[config.mk]
export PLATFORM = asap7
export DESIGN_NAME = rv_ifu
export DESIGN_NICKNAME = d
export VERILOG_FILES = /design/src/rtl/rv_ifu.sv
export SDC_FILE = /design/constraint.sdc
export NUM_CORES = 1
export LEC_CHECK = 0
export ABC_AREA = 1
export CORE_MARGIN = 2
export CORE_UTILIZATION = 45
export CORNER = TC
export DETAILED_ROUTE_END_ITERATION = 8
export DONT_BUFFER_PORTS = 1
export GPL_ROUTABILITY_DRIVEN = 1
export GPL_TIMING_DRIVEN = 0
export PLACE_DENSITY = 0.72
export RECOVER_POWER = 25
export SETUP_SLACK_MARGIN = 30.0
export SLEW_MARGIN = 25
export SYNTH_ARGS = -nofsm -noshare
export SYNTH_HDL_FRONTEND = slang
export SYNTH_SLANG_ARGS = --single-unit
[constraint.sdc]
# times in ps, capacitances in fF
create_clock -name clk -period 630 [get_ports clk]
set_input_delay 63 -clock clk [delete_from_list [all_inputs] [get_ports clk]]
set_output_delay 63 -clock clk [all_outputs]
set_load 0.5 [all_outputs]
[src/rtl/rv_ifu.sv]
// Instruction fetch loop REQ -> WAIT -> OUT with one imem request outstanding; minimum 3 cycles per instruction.
// Holds imem request while imem_req_ready=0 and IF_ID message while id_if_ready=0; redirects win and squash in-flight fetches.
module rv_ifu #(
  parameter int unsigned      WIDTH    = 32,
  parameter logic [WIDTH-1:0] RESET_PC = 32'h8000_0000
) (
  input  logic               clk,
  input  logic               rst,
  output logic               imem_req_valid,
  input  logic               imem_req_ready,
  output logic [WIDTH-1:0]   imem_addr,
  input  logic               imem_rsp_valid,
  input  logic [WIDTH-1:0]   imem_rsp_data,
  input  logic               redirect_valid,
  input  logic [WIDTH-1:0]   redirect_pc,
  output logic [2*WIDTH-1:0] IF_ID_message,
  output logic               if_id_valid,
  input  logic               id_if_ready,
  output logic [31:0]        fetch_cnt
);

  localparam logic [1:0] S_REQ  = 2'd0;
  localparam logic [1:0] S_WAIT = 2'd1;
  localparam logic [1:0] S_OUT  = 2'd2;

  logic [1:0]         state_q, state_d;
  logic [WIDTH-1:0]   pc_q, pc_d;
  logic [WIDTH-1:0]   req_addr_q, req_addr_d;
  logic               kill_q, kill_d;
  logic               out_valid_q, out_valid_d;
  logic [2*WIDTH-1:0] msg_q, msg_d;
  logic [31:0]        fetch_cnt_q, fetch_cnt_d;
  logic [WIDTH-1:0]   redir_tgt;

  assign redir_tgt      = {redirect_pc[WIDTH-1:2], 2'b00};
  assign imem_req_valid = rst & (state_q == S_REQ);
  assign imem_addr      = req_addr_q;
  assign if_id_valid    = rst & out_valid_q & ~redirect_valid;
  assign IF_ID_message  = msg_q;
  assign fetch_cnt      = fetch_cnt_q;

  always_comb begin
    state_d     = state_q;
    pc_d        = pc_q;
    req_addr_d  = req_addr_q;
    kill_d      = kill_q;
    out_valid_d = out_valid_q;
    msg_d       = msg_q;
    fetch_cnt_d = fetch_cnt_q;
    case (state_q)
      S_REQ: begin
        // A redirect cannot retract the presented request; its response is dropped later.
        if (redirect_valid) begin
          pc_d   = redir_tgt;
          kill_d = 1'b1;
        end
        if (imem_req_ready) begin
          state_d = S_WAIT;
        end
      end
      S_WAIT: begin
        if (imem_rsp_valid) begin
          state_d = S_REQ;
          kill_d  = 1'b0;
          if (redirect_valid) begin
            pc_d       = redir_tgt;
            req_addr_d = redir_tgt;
          end else if (kill_q) begin
            req_addr_d = pc_q;
          end else begin
            msg_d       = {req_addr_q, imem_rsp_data};
            out_valid_d = 1'b1;
            pc_d        = req_addr_q + WIDTH'(4);
            state_d     = S_OUT;
          end
        end else if (redirect_valid) begin
          pc_d   = redir_tgt;
          kill_d = 1'b1;
        end
      end
      S_OUT: begin
        if (redirect_valid) begin
          out_valid_d = 1'b0;
          pc_d        = redir_tgt;
          req_addr_d  = redir_tgt;
          state_d     = S_REQ;
        end else if (id_if_ready) begin
          out_valid_d = 1'b0;
          fetch_cnt_d = fetch_cnt_q + 32'd1;
          req_addr_d  = pc_q;
          state_d     = S_REQ;
        end
      end
      default: begin
        state_d = S_REQ;
      end
    endcase
  end

  always_ff @(posedge clk) begin
    if (!rst) begin
      state_q     <= S_REQ;
      pc_q        <= RESET_PC;
      req_addr_q  <= RESET_PC;
      kill_q      <= 1'b0;
      out_valid_q <= 1'b0;
      msg_q       <= '0;
      fetch_cnt_q <= '0;
    end else begin
      state_q     <= state_d;
      pc_q        <= pc_d;
      req_addr_q  <= req_addr_d;
      kill_q      <= kill_d;
      out_valid_q <= out_valid_d;
      msg_q       <= msg_d;
      fetch_cnt_q <= fetch_cnt_d;
    end
  end

endmodule

* Yosys cells after proc, flatten, opt, wreduce, memory -nomap -nowiden
Index checks and enable logic that the tools add are counted.
Storage, ports and cells: register bits 164, input port bits 70, output and inout bits 130
Cells by class: add/subtract/negate cells 2, equal/unequal tests 9, mux-type cells 27, bitwise operators 5, reductions and logical operators 11
Operators with widths (number):
- $mux 32 | 9
- $pmux 32 s2 | 2
- $add 32x1->32 const B | 1
- $add 32x3->32 const B | 1
- $mux 2 | 6
- $ne 2x2->1 const B | 4
- $reduce_and 4->1 | 2
- $mux 1 | 7
- $ne 3x3->1 const B | 2
- $pmux 2 s3 | 1
- $reduce_and 3->1 | 2
- $reduce_bool 2->1 | 3
- $reduce_and 5->1 | 1
- $ne 4x4->1 const B | 1
- $pmux 1 s2 | 2
- $and 1x1->1 | 3
- $eq 2x1->1 const B | 1
- $eq 2x2->1 const B | 1
- $logic_not 2->1 | 1
- $not 1->1 | 2
- $reduce_and 2->1 | 1
- $reduce_or 2->1 | 1

* Depth between registers and ports, before layout
Gate-level depths: netlist (run 1).
depth in word-level cells 5, mapped depth 11, depth with buffers taken out 10

* Least setup slack after synthesis (run 1)
No wires, ideal clock.
path type register -> register, from register state_q[0], to register fetch_cnt_q[24], in the netlist fetch_cnt[24], library setup time 20.1 ps, arrival 275.0 ps, slack 334.9 ps, stages on the path, launching flop included 10, path buffers 0, period minus slack after synthesis 295.1 ps, cell sequence DFFHQNx1 > INVx3 > NOR2x2 > NAND2x2 > NOR3x2 > NAND3x1 > NOR2x2 > AND2x2 > AO21x1 > NOR2x2
Between the ends: longest elaborated chain between the ends 2
RTL lines:
- start: declaration | RTL line 26 | logic [1:0] state_q, state_d;
- start signal: assignment | RTL line 110 | state_q <= state_d;
- $eq 2x2->1 | RTL line 50 | case (state_q)
- $reduce_and 3->1 (no source line)
- end signal: assignment | RTL line 116 | fetch_cnt_q <= fetch_cnt_d;
- end: declaration | RTL line 32 | logic [31:0] fetch_cnt_q, fetch_cnt_d;
Every way passes these cells. A chain may end at the register's enable or synchronous reset.

* Final worst setup path (run 1)
from register state_q[1], to register pc_q[18]
Between the ends: longest elaborated chain between the ends 4, elaborated cells on any way between the ends 8, those cells by class eq/ne: 3; mux: 1; reduce/logical: 4
RTL lines:
- $eq 2x2->1 / $logic_not 2->1 (equally long branches) | RTL line 50
- $reduce_or 2->1 (no source line)
- $reduce_bool 2->1 (no source line)
- $reduce_and 2->1 (no source line)
- end signal: assignment | RTL line 111 | pc_q <= pc_d;
- end: declaration | RTL line 27 | logic [WIDTH-1:0] pc_q, pc_d;
Parallel ways exist; a longest one is shown, timed or not.

==> impl_metrics.json, run 1 <==
{
  "max_freq_mhz": 2880,
  "cts-resized-gates": 0,
  "wl_per_cell_um": 2.71,
  "rsz0062_at_grt": "no",
  "htreeDepth": 4,
  "io_buffers": 0,
  "hpwl_um": 2730,
  "min_path_type": "primary input to flop",
  "timing.rr.end": "pc_q[18]$_SDFFE_PN0P_",
  "antennaDiodeCount": 0,
  "core_um2": 286,
  "vdd.ir_drop.worst_mv": 1.89,
  "gr-usage-all-layers_pct": 9.33,
  "hp-start": "redirect_pc[17]",
  "synthFlopType": "DFFHQNx1",
  "firstDrtPassIters": 4,
  "grt_first_pass_wirelength_um": 5190,
  "cts_tree": "done",
  "yosysWarnings": 1,
  "finalCriticalPeriod_ps": 347,
  "drv_cap": 0,
  "cts_made_buffers": 17,
  "worst_pin_slew_ps": 111,
  "yosysSeqAreaShare_pct": 36.2,
  "drive_gt1_share_pct": 37.1,
  "hold_end": "pc_q[17]$_SDFFE_PN0P_",
  "worst-setup-path-type": "flop to flop",
  "initial_core_util_pct": 46.3,
  "grt_pass1_vias": 8772,
  "drt_iter0_drc": 166,
  "globalplace.congestion": 0.574,
  "path_clk_slew_ps": 18,
  "ys_ff_latch": 164,
  "endpoint_kind": "flop",
  "clock_skew_ps": 5.81,
  "crit_slowest_cell": "DFFHQNx1",
  "min_period_over_period_pct": 55.1,
  "drtAntennaViolNets": 0,
  "whs_path_depth": 3,
  "setup_viol": 0,
  "die_w_um": 21.1,
  "die_y_um": 21.1,
  "critical_path_arrival_ps": 418,
  "clk-insertion-delay-late_ps": 86,
  "ios": 200,
  "clockBufferDepth": 2,
  "r2r-start": "state_q[1]$_SDFFE_PN0P_",
  "post-route-drc-count": 0,
  "p_leak_nw": 133,
  "cts_setup_buffers": 0,
  "area_delta_synth_final_pct": 10.7,
  "path_cells": "INVx1 -> NOR2x1 -> NAND2x1 -> NOR2x1 -> INVx2 -> AO21x1 -> AO21x1 -> AOI21x1",
  "max_stage_delay_ps": 74,
  "grt_max_degree": 17,
  "start_kind": "flop",
  "synth.distinct_cells": 31,
  "regToRegSetupSlack_ps": 283,
  "path_buf_inv": 2,
  "dieArea_um2": 447,
  "wl_um": 3570,
  "cp.required_ps": 701,
  "grt_remaining_overflow": 0,
  "finalHoldViolCount": 0,
  "syn_area_per_cell_um2": 0.121,
  "status": "finished clean",
  "report.final.slew_viol_count": 0,
  "nets": 1251,
  "powerDensity_nw_per_um2": 4910,
  "avgViaCountPerCell": 7.58,
  "fp-row-count": 62,
  "cts_sinks": 164,
  "vias": 9994,
  "syn_nets": 1161,
  "synthCells": 1091,
  "crit_fanout": 10,
  "setup_tns_ps": 0,
  "path_delay_family": "simple AND/OR/NAND/NOR gates",
  "mappedNetlistArea_um2": 132,
  "r2r_cells": 8,
  "cts_root_buffer": "BUFx4",
  "async_flop_share_pct": 0,
  "total_power_mw": 0.720,
  "slew-limit-headroom_pct": 65.2
}
power breakdown:
group          switching, mW  total (mW)  internal, mW
clock network          0.125       0.284         0.159
logic                 0.0531      0.0971        0.0439
registers            0.00950       0.339         0.329
total                  0.187       0.720         0.532
worst register-to-register path, stage delays in order (launching register included):
cell      delay, ps
DFFHQNx1         74
INVx1            33
NOR2x1           22
NAND2x1          24
NOR2x1           58
INVx2            46
AO21x1           35
AO21x1           26
AOI21x1          14
registers in the layout, indices dropped and copies added, names as in the netlist:
name           cells
IF_ID_message     64
fetch_cnt         32
imem_addr         32
kill_q             1
out_valid_q        1
pc_q              32
state_q            2
metrics by stage:
step / util, % / hold WS [ps] / instance area, um2 / setup WS (ps) / std cells
CTS: 51.2 / 1.35 / 146 / 293 / 1313
finish: 51.3 / 4.40 / 146 / 283 / 1318
floorplan: - / 55.6 / 132 / 335 / 1091
detailed placement: 47.6 / 57.8 / 136 / 294 / 1215
global route: 51.3 / 0.191 / 146 / 263 / 1318
global placement: 47.6 / 57.0 / 136 / 296 / 1215
how the worst max path moves through the flow:
stage / from / to / slack [ps] / cells after the start
global route: state_q[1]$_SDFFE_PN0P_ / IF_ID_message[31]$_SDFFE_PN0P_ / 263 / 9
finish: state_q[1]$_SDFFE_PN0P_ / pc_q[18]$_SDFFE_PN0P_ / 283 / 8
floorplan: state_q[0]$_SDFFE_PN0P_ / fetch_cnt[24]$_SDFFE_PN0P_ / 335 / 9
detailed placement: state_q[1]$_SDFFE_PN0P_ / IF_ID_message[34]$_SDFFE_PN0P_ / 294 / 8
global placement: state_q[1]$_SDFFE_PN0P_ / IF_ID_message[34]$_SDFFE_PN0P_ / 296 / 8
CTS: state_q[1]$_SDFFE_PN0P_ / IF_ID_message[26]$_SDFFE_PN0P_ / 293 / 9
layer usage:
metal  routed length, um  part of all wire, %  GRT usage (%)
M5                   190                  5.3           3.68
M6                     0                    0              0
M7                     0                    0              0
M4                   521                   15           4.75
M3                  1530                   43           16.8
M2                  1320                   37           20.7
repair_timing:
item                                    in CTS  in global routing
endpoints found under the setup margin       0                  0
hold buffers                                66                  5
endpoints found under the hold margin       33                  5
synth_stat cells, types with 5 or more instances:
master	count	share of area [%]
NOR3x1	5	0.61
NOR2x2	7	0.77
INVx1	167	5.5
AOI221x1	11	1.7
AOI211x1	19	2.5
AND3x1	43	2.8
AOI21x1	43	3.8
INVx2	5	0.22
OA21x2	182	14
NAND3x1	17	2.1
OAI21x1	32	2.8
BUFx2	55	3.0
OR3x1	12	0.79
AO21x1	57	3.8
DFFHQNx1	164	36
NOR2x1	91	6.0
AND2x2	34	2.2
OR2x2	15	0.99
OA211x2	22	1.9
NAND2x1	83	5.5
NAND2x2	7	0.77
final cells by class:
class | count | area [um2]
Buffer | 58 | 4.27
Clock buffer | 23 | 4.67
Clock inverter | 9 | 0.758
Fill cell | 1476 | 139
Inverter | 175 | 7.80
Multi-Input combinational cell | 694 | 72.4
Sequential cell | 164 | 47.8
Tap cell | 124 | 3.62
Timing Repair Buffer | 71 | 5.18
layout by cell type (no fill, tap or decap), drive strengths merged:
cell type and count:
AND2 36, AND3 44, AND4 2, AO21 57
AO22 3, AOI21 43, AOI211 19, AOI221 11
BUF 152, DFFHQN 164, INV 184, NAND2 90
NAND3 17, NOR2 98, NOR3 6, OA21 182
OA211 22, OAI21 32, OR2 15, OR3 12
OR4 1, XNOR2 1, XOR2 3
cell families after synthesis:
family | Yosys count | share of synthesized area (%)
AOI/OAI and AO/OA | 369 | 30.9
buffers and inverters | 233 | 9.14
and+or+nand+nor | 321 | 23.3
xor gates and xnor gates | 4 | 0.485
DFF | 164 | 36.2
(Power assumes the default switching activity.)
==> inputs of run 2 (changes only) <==
--- a/config.mk
+++ b/config.mk
@@ -13,7 +13,7 @@
 export DONT_BUFFER_PORTS = 1
 export GPL_ROUTABILITY_DRIVEN = 1
 export GPL_TIMING_DRIVEN = 0
-export PLACE_DENSITY = 0.72
+export PLACE_DENSITY = 0.74
 export RECOVER_POWER = 25
 export SETUP_SLACK_MARGIN = 30.0
 export SLEW_MARGIN = 25
==> constraint.sdc (replaced) <==
# times in ps, capacitances in fF
create_clock -name clk -period 314 [get_ports clk]
set_input_delay 31.4 -clock clk [delete_from_list [all_inputs] [get_ports clk]]
set_output_delay 31.4 -clock clk [all_outputs]
set_load 0.5 [all_outputs]
==> run 2 against run 1 <==
  * Maximum frequency grew 20%
  * Register-to-register slack lost 260 ps
  * Via count grew 7.6%
  * Die area is the same
  * Hold slack lost 1.9 ps
  * Routed wire length grew 6.6%
  * First-iteration DRC count grew 27%
  * Utilization grew 4.4 points
  * Final area grew 8.6%
  * Global-route usage grew 0.59 points
  * Sequential power grew 100%
  * Sequential share of layout area shrank 2.6 points
  * Critical endpoint is now imem_addr[15]$_SDFFE_PN0P_
  * Largest cell class unchanged
==> impl_metrics.json, run 2 (synthesis results as in run 1) <==
{
  "crit_fanout": 10,
  "wl_m3_um": 1710,
  "final_common_cell": "BUFx2",
  "drive_gt1_share_pct": 45.7,
  "r2r_cells": 8,
  "r2r-start": "state_q[1]$_SDFFE_PN0P_",
  "area_delta_synth_final_pct": 20.2,
  "drv_cap": 0,
  "gr-usage-all-layers_pct": 9.92,
  "final_util_pct": 55.7,
  "firstDrtPassIters": 4,
  "post-route-drc-count": 0,
  "min_period_over_period_pct": 92.0,
  "drtAntennaViolNets": 0,
  "avgViaCountPerCell": 7.34,
  "p_leak_nw": 149,
  "cts_made_buffers": 17,
  "htreeDepth": 4,
  "die_w_um": 21.1,
  "min_path_type": "primary input to flop",
  "dieArea_um2": 447,
  "slew-limit-headroom_pct": 75.4,
  "fp-row-count": 62,
  "worst-setup-path-type": "flop to flop",
  "globalplace.congestion": 0.575,
  "nets": 1400,
  "cp-startpoint": "state_q[1]$_SDFFE_PN0P_",
  "vdd.ir_drop.worst_mv": 3.70,
  "core_um2": 286,
  "wl_m2_um": 1410,
  "report.final.slew_viol_count": 0,
  "max_freq_mhz": 3460,
  "max_stage_delay_ps": 61,
  "antennaDiodeCount": 0,
  "regToRegSetupSlack_ps": 25,
  "critical_path_arrival_ps": 361,
  "crit_slowest_cell": "DFFHQNx2",
  "clk-insertion-delay-late_ps": 87,
  "start_kind": "flop",
  "hpwl_um": 2710,
  "powerDensity_nw_per_um2": 8960,
  "status": "finished clean",
  "cts_root_buffer": "BUFx4",
  "mostFrequentLayoutCells": "BUFx2, OA21x2, INVx1",
  "grt_pass1_vias": 9719,
  "routed.top_layer": "M7",
  "design_area_um2": 159,
  "die_y_um": 21.1,
  "crit_path_end": "imem_addr[15]$_SDFFE_PN0P_",
  "io_buffers": 0,
  "worst_pin_slew_ps": 78.9,
  "largest_reg_flops": 64,
  "grt_max_degree": 17,
  "wl_um": 3800,
  "clockBufferDepth": 2,
  "ios": 200,
  "cts_tree": "done",
  "wl_m4_um": 486,
  "initial_core_util_pct": 46.3,
  "vias": 10749,
  "path_clk_slew_ps": 17,
  "postPlaceCellArea_um2": 136,
  "clock_skew_ps": 5.91,
  "fillers": 1437,
  "finalHoldViolCount": 0,
  "grt_remaining_overflow": 0,
  "timing.rr.end": "imem_addr[15]$_SDFFE_PN0P_",
  "drt_iter0_drc": 210,
  "setup_tns_ps": 0,
  "cp.required_ps": 386,
  "cts_sinks": 164,
  "final_cells": 1464,
  "dp_cells": 1215,
  "cpMostUsedCell": "OA21x2",
  "grt_first_pass_wirelength_um": 5590,
  "setup_viol": 0,
  "wl_per_cell_um": 2.60,
  "endpoint_kind": "flop",
  "finalCriticalPeriod_ps": 289,
  "path_cells": "BUFx2 -> NOR2x2 -> AND3x1 -> OR3x1 -> NAND2x2 -> BUFx6f -> OA21x2 -> OA21x2",
  "rsz0062_at_grt": "yes"
}
-- run 2: cell types whose count changed in the layout (fill, tap and decap cells not counted), sizes merged --
cell / delta
BUF: +152
INV: -6
-- run 2: worst min-delay path by stage --
stage / start / to / slack [ps] / cells past startpoint
global placement: imem_rsp_data[13] / IF_ID_message[13]$_SDFFE_PN0P_ / 42 / 1
CTS: redirect_pc[2] / imem_addr[2]$_SDFFE_PN0P_ / 2 / 5
global route: redirect_pc[25] / pc_q[25]$_SDFFE_PN0P_ / 0.2 / 6
floorplan: imem_rsp_data[0] / IF_ID_message[0]$_SDFFE_PN0P_ / 42 / 1
detailed placement: imem_rsp_data[25] / IF_ID_message[25]$_SDFFE_PN0P_ / 42 / 1
finish: redirect_pc[25] / pc_q[25]$_SDFFE_PN0P_ / 3 / 6
-- run 2: worst max-delay path: cells and delay by family (launching register included) --
| kind | cells | cell delay, ps |
|---|---|---|
| flops | 1 | 61 |
| buf+inv | 2 | 56 |
| simple gates | 4 | 106 |
| compound gates | 2 | 46 |
-- run 2: timing repair --
item | in CTS | in global routing
hold buffers | 183 | 0
gates resized for setup | 33 | 24
pin swaps | 9 | 13
setup buffers | 21 | 16
hold endpoints to repair | 96 | 0
endpoints found under the setup margin | 138 | 103
-- run 2: power breakdown --
part	internal [mW]	leakage (nW)	switching (mW)
sequential	0.662	36.4	0.0167
clock	0.278	6.45	0.231
combinational	0.116	106	0.122
total	1.06	149	0.370
-- run 2: area by class of cell --
type                            count  area [um2]  share of cell area [%]
Buffer                             58        4.97                    3.13
Clock buffer                       26        4.37                    2.75
Clock inverter                      3       0.219                   0.138
Inverter                          175        7.92                    4.98
Multi-Input combinational cell    694        73.4                    46.2
Sequential cell                   164        47.9                    30.1
Tap cell                          124        3.62                    2.27
Timing Repair Buffer              220        16.7                    10.5
-- run 2: through the flow --
step                      hold WS [ps]  worst slack [ps]  power (mW)
final                             2.54              25.1        1.43
after global routing             0.189              18.8        1.46
after CTS                         1.76              29.8        1.42
after detailed placement          42.5             -29.6       0.882
after global placement            42.3             -27.7       0.880
after floorplan                   42.2              20.7       0.854
-- run 2: metal layers --
metal	up-vias	track usage (%)
M1	4044	-
M2	5757	21.8
M3	800	18.7
M4	144	4.64
M5	2	3.40
M6	2	0
M7	-	0.0501
